$ cat src/rtl/cpu_pkg.sv
// Shared widths, ALU codes, forwarding selects and the ID/EX register layout.
package cpu_pkg;

    localparam int XLEN    = 32;
    localparam int RADDR_W = 5;
    localparam int CTRL_W  = 3;

    typedef enum logic [CTRL_W-1:0] {
        ALU_AND  = 3'b000,
        ALU_XOR  = 3'b001,
        ALU_SLL  = 3'b010,
        ALU_ADD  = 3'b011,
        ALU_SUB  = 3'b100,
        ALU_MUL  = 3'b101,
        ALU_ADDI = 3'b110,
        ALU_SRAI = 3'b111
    } alu_ctrl_e;

    typedef enum logic [1:0] {
        FWD_RF    = 2'd0,
        FWD_EXMEM = 2'd1,
        FWD_MEMWB = 2'd2
    } fwd_sel_e;

    // Everything the ID/EX register carries for one instruction.
    typedef struct packed {
        logic [XLEN-1:0]    rs1_data;
        logic [XLEN-1:0]    rs2_data;
        logic [XLEN-1:0]    imm;
        logic [RADDR_W-1:0] rs1;
        logic [RADDR_W-1:0] rs2;
        logic [RADDR_W-1:0] rd;
        logic [CTRL_W-1:0]  alu_ctrl;
        logic               alu_src;
        logic               reg_write;
        logic               mem_read;
        logic               mem_write;
        logic               mem_to_reg;
    } id_ex_t;

    // A bubble is an all-zero entry: no writes, rd x0, ALU op AND.
    localparam id_ex_t ID_EX_BUBBLE = '0;

    // A producer forwards only when it writes a non-x0 register matching the source.
    function automatic logic fwd_match(input logic               wr_en,
                                       input logic [RADDR_W-1:0] prod_rd,
                                       input logic [RADDR_W-1:0] src);
        return wr_en && (prod_rd != '0) && (prod_rd == src);
    endfunction

endpackage

$ cat src/rtl/id_ex_operand_stage_fwd_sel.sv
// Picks the freshest source for one operand; EX/MEM is newer than MEM/WB so it wins.
module fwd_sel
    import cpu_pkg::*;
(
    input  logic [RADDR_W-1:0] rs,
    input  logic               exmem_reg_write,
    input  logic [RADDR_W-1:0] exmem_rd,
    input  logic               memwb_reg_write,
    input  logic [RADDR_W-1:0] memwb_rd,
    output fwd_sel_e           sel
);

    // Priority select: EX/MEM, then MEM/WB, else register-file value.
    always_comb begin
        sel = FWD_RF;
        if (fwd_match(exmem_reg_write, exmem_rd, rs)) begin
            sel = FWD_EXMEM;
        end else if (fwd_match(memwb_reg_write, memwb_rd, rs)) begin
            sel = FWD_MEMWB;
        end
    end

endmodule

$ cat src/rtl/id_ex_operand_stage.sv
// ID/EX pipeline register with operand forwarding and load-use stall detection.
module id_ex_operand_stage
    import cpu_pkg::*;
(
    input  logic               clk_i,
    input  logic               rst_i,
    input  logic               stall_i,
    input  logic               flush_i,
    input  logic [XLEN-1:0]    id_rs1_data_i,
    input  logic [XLEN-1:0]    id_rs2_data_i,
    input  logic [XLEN-1:0]    id_imm_i,
    input  logic [RADDR_W-1:0] id_rs1_i,
    input  logic [RADDR_W-1:0] id_rs2_i,
    input  logic [RADDR_W-1:0] id_rd_i,
    input  logic [CTRL_W-1:0]  id_alu_ctrl_i,
    input  logic               id_alu_src_i,
    input  logic               id_reg_write_i,
    input  logic               id_mem_read_i,
    input  logic               id_mem_write_i,
    input  logic               id_mem_to_reg_i,
    input  logic               exmem_reg_write_i,
    input  logic [RADDR_W-1:0] exmem_rd_i,
    input  logic [XLEN-1:0]    exmem_result_i,
    input  logic               memwb_reg_write_i,
    input  logic [RADDR_W-1:0] memwb_rd_i,
    input  logic [XLEN-1:0]    memwb_data_i,
    output logic [XLEN-1:0]    data1_o,
    output logic [XLEN-1:0]    data2_o,
    output logic [CTRL_W-1:0]  alu_ctrl_o,
    output logic [XLEN-1:0]    store_data_o,
    output logic [RADDR_W-1:0] ex_rd_o,
    output logic               ex_reg_write_o,
    output logic               ex_mem_read_o,
    output logic               ex_mem_write_o,
    output logic               ex_mem_to_reg_o,
    output logic               hazard_o
);

    id_ex_t             id_ex_reg;
    id_ex_t             id_ex_next;
    id_ex_t             id_in;
    logic               load_use;
    logic [RADDR_W-1:0] src_addr [2];
    logic [XLEN-1:0]    rf_val   [2];
    logic [XLEN-1:0]    fwd_val  [2];
    fwd_sel_e           sel      [2];

    assign id_in = '{
        rs1_data:   id_rs1_data_i,
        rs2_data:   id_rs2_data_i,
        imm:        id_imm_i,
        rs1:        id_rs1_i,
        rs2:        id_rs2_i,
        rd:         id_rd_i,
        alu_ctrl:   id_alu_ctrl_i,
        alu_src:    id_alu_src_i,
        reg_write:  id_reg_write_i,
        mem_read:   id_mem_read_i,
        mem_write:  id_mem_write_i,
        mem_to_reg: id_mem_to_reg_i
    };

    // A load in EX whose destination feeds the instruction in ID needs one bubble.
    // Once the bubble enters EX mem_read is clear, so the request drops by itself.
    assign load_use = id_ex_reg.mem_read && (id_ex_reg.rd != '0) &&
                      ((id_ex_reg.rd == id_rs1_i) || (id_ex_reg.rd == id_rs2_i));
    assign hazard_o = load_use && !stall_i;

    // Next-entry select: external hold beats bubble insertion, which beats a normal load.
    always_comb begin
        id_ex_next = id_in;
        if (stall_i) begin
            id_ex_next = id_ex_reg;
        end else if (flush_i || load_use) begin
            id_ex_next = ID_EX_BUBBLE;
        end
    end

    // ID/EX register; reset empties the stage.
    always_ff @(posedge clk_i or negedge rst_i) begin
        if (!rst_i) begin
            id_ex_reg <= ID_EX_BUBBLE;
        end else begin
            id_ex_reg <= id_ex_next;
        end
    end

    assign src_addr[0] = id_ex_reg.rs1;
    assign src_addr[1] = id_ex_reg.rs2;
    assign rf_val[0]   = id_ex_reg.rs1_data;
    assign rf_val[1]   = id_ex_reg.rs2_data;

    // One forwarding selector and operand mux per source register.
    for (genvar gi = 0; gi < 2; gi++) begin : g_fwd
        fwd_sel u_fwd_sel (
            .rs              (src_addr[gi]),
            .exmem_reg_write (exmem_reg_write_i),
            .exmem_rd        (exmem_rd_i),
            .memwb_reg_write (memwb_reg_write_i),
            .memwb_rd        (memwb_rd_i),
            .sel             (sel[gi])
        );

        assign fwd_val[gi] = (sel[gi] == FWD_EXMEM) ? exmem_result_i :
                             (sel[gi] == FWD_MEMWB) ? memwb_data_i   :
                                                      rf_val[gi];
    end

    // The immediate goes through untouched; shift ops take their amount from its low bits.
    assign data1_o         = fwd_val[0];
    assign store_data_o    = fwd_val[1];
    assign data2_o         = id_ex_reg.alu_src ? id_ex_reg.imm : fwd_val[1];
    assign alu_ctrl_o      = id_ex_reg.alu_ctrl;
    assign ex_rd_o         = id_ex_reg.rd;
    assign ex_reg_write_o  = id_ex_reg.reg_write;
    assign ex_mem_read_o   = id_ex_reg.mem_read;
    assign ex_mem_write_o  = id_ex_reg.mem_write;
    assign ex_mem_to_reg_o = id_ex_reg.mem_to_reg;

endmodule

$ cat config.mk
export PLATFORM = asap7
export DESIGN_NAME = id_ex_operand_stage
export DESIGN_NICKNAME = d
export VERILOG_FILES = /design/src/rtl/cpu_pkg.sv /design/src/rtl/id_ex_operand_stage_fwd_sel.sv /design/src/rtl/id_ex_operand_stage.sv
export SDC_FILE = /design/constraint.sdc
export NUM_CORES = 1
export LEC_CHECK = 0
export BUFFER_PORTS_ARGS = -buffer_cell BUFx3_ASAP7_75t_R
export CORE_AREA = 1.5 1.5 16 16.2
export CORNER = BC
export CTS_CLUSTER_DIAMETER = 40
export CTS_CLUSTER_SIZE = 25
export DETAILED_ROUTE_END_ITERATION = 6
export DIE_AREA = 0 0 17.5 17.7
export GPL_TIMING_DRIVEN = 0
export PLACE_DENSITY = 0.83
export RECOVER_POWER = 100
export SETUP_SLACK_MARGIN = 10.0
export SKIP_LAST_GASP = 1
export SLEW_MARGIN = 20
export SYNTH_ARGS = -nofsm -noshare
export SYNTH_HDL_FRONTEND = slang
export SYNTH_SLANG_ARGS = --single-unit
$ cat constraint.sdc
# times in ps, capacitances in fF
create_clock -name clk_i -period 510 [get_ports clk_i]
set_input_delay 51 -clock clk_i [delete_from_list [all_inputs] [get_ports clk_i]]
set_output_delay 51 -clock clk_i [all_outputs]
set_load 0.5 [all_outputs]
; Word level (Yosys, flattened, before mapping)
; Cells that the tools add are included.
[word_totals]
register_bits = 119
word_cells = 47
inputBits = 199
[classes]
n_eq_ne = 10
mux = 10
n_reduce_logical = 15
[ops]
columns = operator, count
row1 = two-way mux 32 bit, 5
row2 = two-way mux 119 bit, 1
row3 = equality test 5 bit, 6
row4 = nonzero test 5 bit, 3
row5 = logical AND 1 bit, 9
row6 = two-way mux 2 bit, 4
row7 = "equality test 2 x 1 -> 1 bit, second input constant", 2
row8 = "equality test 2 bit, second input constant", 2
row9 = logical OR 1 bit, 2
row10 = logical NOT 1 bit, 1

; Logic depth before layout (Yosys ltp)
; Gate-level depths: netlist of the first run.
[depth]
ltp_word = 9
depth_mapped = 7
mapped_depth_nobuf = 5

; Modules after synthesis
; A second synthesis of the first run with hierarchy kept.
[hier_totals]
hier_cells = 808
hier_area_um2 = 110.064
[modules_own_cells]
columns = module, n_inst, cells_per_inst, area_per_inst_um2
row1 = id_ex_operand_stage, 1, 766, 104.582
row2 = fwd_sel, 2, 21, 2.741

; Worst setup path after synthesis of the first run
; OpenSTA, ideal clock, no wires.
[synth_timing]
path_type = register -> output
start = register id_ex_reg[14] (netlist name)
end = output port store_data_o[10]
path_slack_ps = 261.1
arrival_time_ps = 197.9
path_stages_with_launch = 8
required_ps = 459.0
path_cell_list = DFFASRHQNx1 > XNOR2x2 > OR5x1 > OR2x2 > BUFx6f > BUFx4f > BUFx3 > OA21x2
[synth_between]
elab_chain_len = 7
elab_cells_between_ends = 10
cone_classes = eq/ne: 4 / mux: 4 / reduce/logical: 2
[synth_lines]
columns = item, line_no
row1 = from (decl), id_ex_operand_stage.sv:39  ; id_ex_t id_ex_reg;
row2 = from (signal assigned), id_ex_operand_stage.sv:84  ; id_ex_reg <= id_ex_next;
row3 = equality test 5 bit, cpu_pkg.sv:48  ; return wr_en && (prod_rd != '0) && (prod_rd == src);
row4 = logical AND 1 bit, cpu_pkg.sv:48
row5 = two-way mux 2 bit, id_ex_operand_stage_fwd_sel.sv:18  ; end else if (fwd_match(memwb_reg_write, memwb_rd, rs)) begin
row6 = two-way mux 2 bit (*), id_ex_operand_stage_fwd_sel.sv:16  ; if (fwd_match(exmem_reg_write, exmem_rd, rs)) begin
row7 = equality test 2 bit, id_ex_operand_stage.sv:105  ; (sel[gi] == FWD_MEMWB) ? memwb_data_i :
row8 = two-way mux 32 bit, id_ex_operand_stage.sv:105
row9 = two-way mux 32 bit (*), id_ex_operand_stage.sv:104  ; assign fwd_val[gi] = (sel[gi] == FWD_EXMEM) ? exmem_result_i :
row10 = to (decl), id_ex_operand_stage.sv:30  ; output logic [XLEN-1:0] store_data_o,
; Mark *: on every way between the ends. The rest lies on a longest branch, timed or not.

; Worst setup path in the final report of the first run
[layout_timing]
start = register id_ex_reg[14] (netlist name)
end = output port store_data_o[9]
; The elaborated chain is that of the path after synthesis.

==> results of run 1 <==
-- critical path: cells and delay by family (launching register included) --
family          cells  cell delay [ps]
xor+xnor            1               29
buf+inv             4               98
flops               1               53
simple gates        2               55
compound gates      1               22
-- final timing paths --
kind | to | slack (ps) | cells after the start
setup / recovery | store_data_o[9] | 136 | 8
hold / removal | id_ex_reg[19]$_DFFE_PN0N_ | 1 | 2
setup reg to reg | id_ex_reg[32]$_DFFE_PN0N_ | 258 | 7
hold reg to reg | id_ex_reg[35]$_DFFE_PN0N_ | 49 | 2
max in group asynchronous | ex_mem_write_o$_DFFE_PN0N_ | 378 | 3
min in group asynchronous | id_ex_reg[49]$_DFFE_PN0N_ | 15 | 2
-- area by class of cell --
cell class	instances	share of cell area [%]
plain buffers	83	3.92
clock buffers	20	2.47
clock inverters	12	0.711
inverters	121	3.35
multi-input cells	461	34.3
flip-flops and latches	119	28.6
well taps	108	1.99
tie cells	119	3.29
repair buffers	424	21.5
-- kinds of logic after synthesis --
| family | count (synthesis) |
|---|---|
| compound gates | 313 |
| buf+inv | 204 |
| simple gates | 120 |
| flops | 119 |
| xor+xnor | 28 |
| other cells | 1 |
-- placed cells by master, fill, tap and decap left out, types with 13 or more instances in the layout --
cell,n
XOR2x2,13
AND3x1,67
BUFx3,207
AOI21x1,32
OR3x1,32
BUFx10,16
DFFASRHQNx1,119
TIEHIx1,119
OA21x2,96
INVx1,121
XNOR2x2,15
AO22x1,113
AO22x2,38
BUFx2,298
AO221x1,33
-- power breakdown --
group | internal [uW] | switching [uW]
Sequential | 281 | 17.8
Clock | 229 | 173
Combinational | 196 | 147
Total | 707 | 338
-- routing by layer --
| layer | GRT usage, % | up-vias | part of all wire, % |
|---|---|---|---|
| M7 | 0 | - | 0 |
| M6 | 0 | 0 | 0 |
| M5 | 6.05 | 0 | 6.6 |
| M4 | 4.36 | 237 | 15 |
| M3 | 27.3 | 1199 | 46 |
| M2 | 32.8 | 5775 | 32 |
| M1 | - | 3819 | - |
-- per-stage QoR --
| step | total power (uW) | instances |
|---|---|---|
| global route | 1070 | 1467 |
| global placement | 647 | 1318 |
| CTS | 1070 | 1452 |
| finish | 1040 | 1467 |
| detailed placement | 652 | 1320 |
| floorplan | 504 | 903 |
-- timing repair --
action,in CTS,in global routing
hold endpoints to repair,105,15
gates resized for setup,0,0
setup buffers,0,0
hold buffers,100,15
setup endpoints to repair,0,0
==> reports/metrics.cfg, run 1 <==
[run_status]
status=finished, final reports clean

[timing]
slew_headroom_pct=51.2
maxSlewViolCount=0
period_share_pct=73.4
post-route-min-period_ps=374
timing.hold.ws_ps=1.46
max_freq_mhz=2670
tightest_slew_ps=156
rsz0062_at_grt=no
setup_viol=0
setup-tns-final_ps=0
setup_ws_ps=136
hold_violations=0
skew_ps=4.29

[setup_path]
rr_startpoint=ex_rd_o[0]$_DFFE_PN0N_
slowest_stage=DFFASRHQNx1
max_stage_delay_ps=53
required_ps=459
path_cells=XNOR2x2 -> OR5x1 -> OR2x2 -> BUFx2 -> BUFx2 -> BUFx2 -> OA21x2 -> BUFx2
cp_common_cell=BUFx2
crit_arrival_ps=323
crit_type=register to primary output
path_max_fanout=10
cp-start-kind=register
crit_path_end_kind=primary output
crit_path_start=id_ex_reg[14]$_DFFE_PN0N_

[yosys]
syn_area_sq_um=113
yosysUniqueCellTypes=30
synth_common_cells=121 x INVx1, 119 x DFFASRHQNx1, 98 x AO22x2
synth_area_leaders=DFFASRHQNx1 40%, AO22x2 13%, OA21x2 8.7%
synth-main-ff-cell=DFFASRHQNx1
synth_top_area_cell=DFFASRHQNx1
synth-xor-area-share_pct=3.97
synth.yosys.seq_area_share_pct=39.9
ys.warnings.count=1
synth_fa_ha_area_share_pct=0
synth_top_cell_area_share_pct=39.9
synthArstFlopShare_pct=100
synth_seq_cells=119
syn_area_per_cell_sq_um=0.144
synth_comb_area_leader=compound AO/OA/AOI/OAI gates
yosysMostFrequentCell=INVx1
synth_compound_area_share_pct=35.1
syn_inst=785
synth-simple-area-share_pct=9.57

[cells_and_area]
multi_input_area_sq_um=54.1
finalInstanceArea_sq_um=158
num-fill-cells=1148
final_core_util_pct=74.9
syn_to_final_growth_pct=39.7
largest_reg_flops=107
drive_above_1_share_pct=52.1
regArea_sq_um=45.1
antenna_cells=0
final_nets=1545

[route]
wl_m3_um=1750
vias_per_cell=7.52
drt_iter0_drc=290
routed_wl_um=3790
wl_per_cell_um=2.58
routed-wl-m4_um=570
drt-m2-wl_um=1220
drcViolationCount=0
first_pass_iters=6
via_count=11030
ant_nets=0

[power_and_ir_drop]
pwr_density_cell_nw_per_um2=6610
ir_drop_uv=2680
cellLeakagePower_uw=0.0799

[die]
die_h_um=17.7
fp.coreArea_sq_um=211
ios=308
num_rows=54
die-area_sq_um=310
start_util_pct=53.6
die_x_um=17.5

[worst_hold_path]
hp-class=input port to register
min-delay-start=id_rs1_i[1]

[clocking]
htree_levels=4
clkLatencyLatePin_ps=62
clk_pin_slew_ps=12
cts.sinks=119
clock_tree.buffer_depth=2
cts_tree=done
cts_buffers=17
cts-root-buf=BUFx4

[placed_design]
gp_congestion=0.601
io_buffers=307
postPlaceCellArea_sq_um=149
dp_hpwl_um=2940
pre_cts_slack_ps=208

[global_route]
grt_max_degree=44
grt_pass1_vias=9925
grt_overflow_total=0
grt_usage_pct=14.3
grt_pass1_wl_um=5570

[job]
cap_violations=0

(Power assumes the default switching activity.)
==> inputs of run 2 (changes only) <==
--- a/config.mk
+++ b/config.mk
@@ -5,15 +5,16 @@
 export SDC_FILE = /design/constraint.sdc
 export NUM_CORES = 1
 export LEC_CHECK = 0
+export ABC_AREA = 1
 export BUFFER_PORTS_ARGS = -buffer_cell BUFx3_ASAP7_75t_R
-export CORE_AREA = 1.5 1.5 16 16.2
+export CORE_AREA = 1.5 1.5 17.4 17.6
 export CORNER = BC
 export CTS_CLUSTER_DIAMETER = 40
 export CTS_CLUSTER_SIZE = 25
 export DETAILED_ROUTE_END_ITERATION = 6
-export DIE_AREA = 0 0 17.5 17.7
+export DIE_AREA = 0 0 18.9 19.1
 export GPL_TIMING_DRIVEN = 0
-export PLACE_DENSITY = 0.83
+export PLACE_DENSITY = 0.8
 export RECOVER_POWER = 100
 export SETUP_SLACK_MARGIN = 10.0
 export SKIP_LAST_GASP = 1
==> constraint.sdc (replaced) <==
# times in ps, capacitances in fF
create_clock -name clk_i -period 358 [get_ports clk_i]
set_input_delay 35.8 -clock clk_i [delete_from_list [all_inputs] [get_ports clk_i]]
set_output_delay 35.8 -clock clk_i [all_outputs]
set_load 0.5 [all_outputs]
==> run 2 against run 1 <==
Net effect:
- area after synthesis grew 18%
- global-route usage shrank 0.88 points
- non-clock buffer count increased by 113
- combinational power up 66%
- hold slack better by 0.95 ps
- synthesized cell count increased by 38%
- clock-buffer cell count is 1 higher
- sequential power increased by 42%
- die area grew 17%
- final area up 20%
==> reports/metrics.cfg, run 2 <==
[setup_path]
path_cells=XOR2x2 -> NAND2x1 -> NOR2x1 -> NAND3x1 -> BUFx2 -> OAI21x1 -> OAI21x1 -> AOI21x1 -> BUFx2
r2r-end=id_ex_reg[80]$_DFFE_PN0N_
crit_arrival_ps=296  ; -28 ps
cp_top_family=buffers and inverters
crit_type=register to primary output
slowest_stage=DFFASRHQNx1
cp-start-kind=register
crit_buf_inv=2  ; -2
max_stage_delay_ps=49  ; -4 ps
rr_startpoint=ex_rd_o[1]$_DFFE_PN0N_
reg2reg_slack_ps=125  ; -133 ps
required_ps=322  ; -137 ps
crit_path_end_kind=primary output
ff2ff_path_depth=8  ; +1
path_max_fanout=10  ; unchanged

[run_status]
status=finished, final reports clean

[yosys]
synth_top_area_cell=DFFASRHQNx1
synth_compound_area_share_pct=24.6  ; -11 points
synth.yosys.seq_area_share_pct=33.7  ; -6.2 points
synth-simple-area-share_pct=28.5  ; +19 points
syn_area_per_cell_sq_um=0.123  ; -14%
yosysUniqueCellTypes=25  ; -17%
synth_seq_cells=119  ; unchanged
synth_common_cells=231 x NAND2x1, 226 x OAI21x1, 145 x INVx1
ys.warnings.count=1  ; unchanged
synth_area_leaders=DFFASRHQNx1 34%, OAI21x1 20%, NAND2x1 15%
yosysMostFrequentCell=NAND2x1
syn_inst=1086  ; +38%
synthArstFlopShare_pct=100  ; unchanged
syn_area_sq_um=134  ; +18%
synth_top_cell_area_share_pct=33.7  ; -6.2 points
synth-xor-area-share_pct=3.78  ; -0.19 points
synth_comb_area_leader=simple AND/OR/NAND/NOR gates
synth_fa_ha_area_share_pct=0  ; unchanged
synth-main-ff-cell=DFFASRHQNx1

[placed_design]
pre_cts_slack_ps=109  ; -99.5 ps
gp_congestion=0.558  ; -7.2%
io_buffers=306  ; -0.33%
dp_hpwl_um=3010  ; +2.2%

[timing]
setup_ws_ps=26.6  ; -109 ps
post-route-min-period_ps=331
skew_ps=4.39  ; +0.102 ps
tightest_slew_ps=164  ; +8.21 ps
setup_viol=0  ; unchanged
period_share_pct=92.6
maxSlewViolCount=0  ; unchanged
slew_headroom_pct=48.6  ; -2.6 points
max_freq_mhz=3020
timing.hold.ws_ps=2.41  ; +0.949 ps
setup-tns-final_ps=0  ; unchanged
rsz0062_at_grt=no
hold_violations=0  ; unchanged

[power_and_ir_drop]
seq_power_share_pct=26.9  ; -1.7 points
power_uw=1580  ; +51%
pwr_density_cell_nw_per_um2=8340  ; +26%
clockPowerShare_pct=37.1  ; -1.4 points
internal_power_uw=1030  ; +45%
cellLeakagePower_uw=0.107  ; +34%
switching_power_uw=553  ; +64%
p_sw_share_pct=35.0  ; +2.7 points
ir_drop_uv=3360  ; +25%
pwr-share-comb_pct=35.9  ; +3.0 points

[die]
die_h_um=19.1  ; +7.9%
num_rows=59  ; +9.3%
ios=308  ; unchanged
fp.coreArea_sq_um=253  ; +20%
die_x_um=18.9  ; +8.0%
start_util_pct=52.9  ; -0.69 points
die-area_sq_um=361  ; +17%

[cells_and_area]
final_nets=1964  ; +27%
antenna_cells=0  ; unchanged
syn_to_final_growth_pct=41.7
largest_reg_flops=107  ; unchanged
final_common_cell=BUFx2
final_cell_mix=407 x BUFx2, 231 x NAND2x1, 226 x OAI21x1
drive_above_1_share_pct=43.6  ; -8.5 points

[worst_hold_path]
min-delay-start=id_rs1_data_i[6]
whs_path_depth=4  ; +2
hold_end=id_ex_reg[93]$_DFFE_PN0N_
hp-class=input port to register

[route]
via_count=12087  ; +9.6%
first_pass_iters=4  ; -2
drcViolationCount=0  ; unchanged
vias_per_cell=6.38  ; -15%
ant_nets=0  ; unchanged
drt_iter0_drc=124  ; -57%
routed_wl_um=4010  ; +5.8%
wl_per_cell_um=2.11  ; -18%

[global_route]
grt_usage_pct=13.4  ; -0.88 points
grt_pass1_wl_um=6180  ; +11%
grt_pass1_vias=11598  ; +17%
grt_overflow_total=0  ; unchanged
grt_max_degree=47  ; +6.8%

[clocking]
cts_buffers=17  ; unchanged
post-cts-setup-buffers=0  ; unchanged
clock_tree.buffer_depth=2  ; unchanged
cts.sinks=119  ; unchanged
cts_tree=done
clk_pin_slew_ps=12  ; about the same
cts-root-buf=BUFx4
htree_levels=4  ; unchanged
cts-resized-gates=0  ; unchanged
clkLatencyLatePin_ps=63  ; about the same

[job]
cap_violations=0  ; unchanged

## run 2: power groups by stage
| stage | Combinational, uW | Clock [uW] | Sequential [uW] |
|---|---|---|---|
| finish | 568 | 587 | 426 |
| global route | 594 | 607 | 427 |
| CTS | 590 | 590 | 425 |
| floorplan | 318 | 0 | 430 |
| global placement | 528 | 0 | 433 |
| detailed placement | 534 | 0 | 433 |
## run 2: cell type report
class,instances,area (sq um)
buffer,78,5.77
clock buffer,21,4.18
clock inverter,11,1.02
fill,1360,63.4
inverter,147,6.44
multi-input combinational,741,75.8
sequential,119,45.1
tap,118,3.44
tie,119,5.21
timing repair buffer,542,42.5
## run 2: metal layers
layer / vias to the layer above / track usage, % / wire length (um)
M1: 4569 / - / -
M7: - / 0 / 0
M2: 6355 / 29.0 / 1330
M3: 971 / 27.0 / 1940
M4: 192 / 5.10 / 523
M5: 0 / 4.62 / 218
M6: 0 / 0 / 0
## run 2: cell families after synthesis
family          after synthesis
compound gates              282
flops                       119
xor+xnor                     31
other cells                   1
buf+inv                     225
simple gates                428
## run 2: how the worst max path moves through the flow
stage                                   start     endpoint  slack (ps)  depth (start not counted)
finish              id_ex_reg[16]$_DFFE_PN0N_  data2_o[28]          27                          9
global route        id_ex_reg[16]$_DFFE_PN0N_  data2_o[17]          17                          9
CTS                 id_ex_reg[14]$_DFFE_PN0N_  data2_o[17]          41                          9
detailed placement  id_ex_reg[14]$_DFFE_PN0N_  data2_o[17]         109                          9
global placement    id_ex_reg[17]$_DFFE_PN0N_  data2_o[17]         111                          9
floorplan           id_ex_reg[19]$_DFFE_PN0N_  data1_o[10]         146                          8
## run 2: through the flow
step                      cells  utilization (%)  area (sq um)
final                      1896             74.9           190
after global routing       1896             74.9           190
after CTS                  1884             75.6           191
after detailed placement   1630             67.1           170
after global placement     1628             66.9           169
after floorplan            1204                -           139
## run 2: tightest hold or removal path, delay by kind of cell
| kind | cells | cell delay [ps] |
|---|---|---|
| buffers and inverters | 2 | 23 |
| and+or+nand+nor | 1 | 9 |
| AOI/OAI and AO/OA | 1 | 6 |
## run 2: what timing repair did
action                                  CTS  global route
hold endpoints to repair                160            12
hold buffers                            222            12
endpoints found under the setup margin    0             0
==> inputs of run 3 (changes only) <==
--- a/config.mk
+++ b/config.mk
@@ -15,10 +15,8 @@
 export DIE_AREA = 0 0 18.9 19.1
 export GPL_TIMING_DRIVEN = 0
 export PLACE_DENSITY = 0.8
-export RECOVER_POWER = 100
 export SETUP_SLACK_MARGIN = 10.0
 export SKIP_LAST_GASP = 1
-export SLEW_MARGIN = 20
 export SYNTH_ARGS = -nofsm -noshare
 export SYNTH_HDL_FRONTEND = slang
 export SYNTH_SLANG_ARGS = --single-unit
==> run 3 against run 2 <==
Net effect:
- register-to-register slack better by 14 ps
- hold slack worse by 1.3 ps
- wire length rose by 0.47%
- fmax increased by 4.4%
- first-iteration DRC count up 26%
- largest cell class unchanged
- clock power hardly changed
- critical path depth did not move
- worst setup slack gained 14 ps
- sequential share of layout area fell by 0.27 points
==> reports/metrics.cfg, run 3 (synthesis results as in run 2) <==
[route]
routed_wl_um=4030  ; +0.47%
routed-wl-m4_um=487  ; -6.9%
vias_per_cell=6.37  ; -0.13%
wl_m3_um=1930  ; -0.57%
first_pass_iters=4  ; unchanged
ant_nets=0  ; unchanged
drt-m2-wl_um=1370  ; +3.3%
via_count=12040  ; -0.39%
drcViolationCount=0  ; unchanged
wl_per_cell_um=2.13  ; +0.74%
routed.top_layer=M6
drt_iter0_drc=156  ; +26%

[clocking]
clkLatencyLatePin_ps=63  ; about the same
holdBufCountCts=226  ; +1.8%
post-cts-setup-buffers=0  ; unchanged
htree_levels=4  ; unchanged
clock_tree.buffer_depth=2  ; unchanged
cts-resized-gates=0  ; unchanged
cts_tree=done
cts.sinks=119  ; unchanged
cts-root-buf=BUFx4
clk_pin_slew_ps=11  ; about the same
cts_buffers=17  ; unchanged

[global_route]
grt_pass1_wl_um=6190  ; +0.13%
grt_pass1_vias=11706  ; +0.93%
grt_usage_pct=13.4  ; +0.014 points
grt_overflow_total=0  ; unchanged
grt_max_degree=50  ; +6.4%

[timing]
period_share_pct=88.7  ; -3.9 points
skew_ps=5.01  ; +0.616 ps
maxSlewViolCount=0  ; unchanged
hold_violations=0  ; unchanged
post-route-min-period_ps=317  ; -14.1 ps
setup-tns-final_ps=0  ; unchanged
max_freq_mhz=3150  ; +4.4%
setup_viol=0  ; unchanged
tightest_slew_ps=93.7  ; -70.7 ps
slew_headroom_pct=70.7  ; +22 points
rsz0062_at_grt=no

[worst_hold_path]
hp-class=input port to register

[setup_path]
max_stage_delay_ps=54  ; +5 ps
cp-start-kind=register
crit_path_end_kind=primary output
path_max_fanout=10  ; unchanged
cp_common_cell=OAI21x1
required_ps=322  ; about the same
cp_top_family=flip-flops
reg2reg_slack_ps=139  ; +14 ps
crit_type=register to primary output
slowest_stage=DFFASRHQNx1
crit_buf_inv=2  ; unchanged
crit_arrival_ps=282  ; -14 ps
path_cells=XOR2x2 -> NAND2x1 -> NOR2x1 -> NAND3x1 -> BUFx2 -> OAI21x1 -> OAI21x1 -> AOI21x1 -> BUFx3

[die]
die-area_sq_um=361  ; unchanged
die_x_um=18.9  ; unchanged
ios=308  ; unchanged
start_util_pct=52.9  ; unchanged
num_rows=59  ; unchanged
die_h_um=19.1  ; unchanged
fp.coreArea_sq_um=253  ; unchanged

[power_and_ir_drop]
ir_drop_uv=3870  ; +15%
pwr_density_cell_nw_per_um2=8380  ; +0.53%
cellLeakagePower_uw=0.110  ; +3.3%

[placed_design]
io_buffers=306  ; unchanged
dp_hpwl_um=3020  ; +0.46%
gp_congestion=0.558  ; unchanged
place_inst=1630  ; unchanged

[cells_and_area]
antenna_cells=0  ; unchanged
final_common_cell=BUFx3
largest_reg_flops=107  ; unchanged
drive_above_1_share_pct=43.6  ; about the same
final_cell_mix=330 x BUFx3, 280 x BUFx2, 231 x NAND2x1
syn_to_final_growth_pct=43.3
final-instance-count-excl-fill=1891  ; -0.26%
final_nets=1959  ; -0.25%

[job]
cap_violations=0  ; unchanged

[run_status]
status=finished, final reports clean

## run 3: worst register-to-register path: cells and delay by family (launching register included)
kind / cells / stage delay [ps]
compound gates: 2 / 29
xor+xnor: 1 / 25
buf+inv: 2 / 53
flops: 1 / 56
simple gates: 3 / 39
## run 3: per-stage QoR
step                area (sq um)  worst slack, ps  total power [uW]  util, %  hold slack (ps)
detailed placement           170              109               967     67.1             47.0
CTS                          191             39.0              1610     75.7           0.0344
global placement             169              111               961     66.9             46.2
global route                 192             30.8              1650     75.8            0.114
floorplan                    139              146               748        -             18.9
finish                       192             40.6              1610     75.8             1.13
## run 3: final cells by class
type,instances,area [sq um]
Sequential cell,119,45.1
Inverter,147,6.46
Buffer,78,6.17
Multi-Input combinational cell,741,76.0
Fill cell,1287,61.2
Timing Repair Buffer,537,44.1
Tap cell,118,3.44
Clock buffer,21,4.18
Tie cell,119,5.21
Clock inverter,11,1.02
## run 3: metal layers
metal / GRT usage, % / vias up
M7: 0 / -
M6: 0 / 0
M4: 4.72 / 191
M1: - / 4557
M5: 4.75 / 4
M3: 27.0 / 913
M2: 29.3 / 6375
## run 3: path summary, 6_finish.rpt
kind,from,endpoint,depth (start not counted)
worst min register to register,id_ex_reg[50]$_DFFE_PN0N_,id_ex_reg[50]$_DFFE_PN0N_,3
worst max-delay path,id_ex_reg[14]$_DFFE_PN0N_,data2_o[9],9
max in group asynchronous,rst_i,id_ex_reg[55]$_DFFE_PN0N_,5
min in group asynchronous,rst_i,id_ex_reg[98]$_DFFE_PN0N_,3
worst max register to register,ex_rd_o[0]$_DFFE_PN0N_,id_ex_reg[65]$_DFFE_PN0N_,8
worst min-delay path,id_alu_src_i,id_ex_reg[4]$_DFFE_PN0N_,4
## run 3: power by group
part / switching (uW) / internal [uW]
registers: 23.7 / 402
logic: 293 / 302
clock network: 241 / 346
total: 557 / 1050
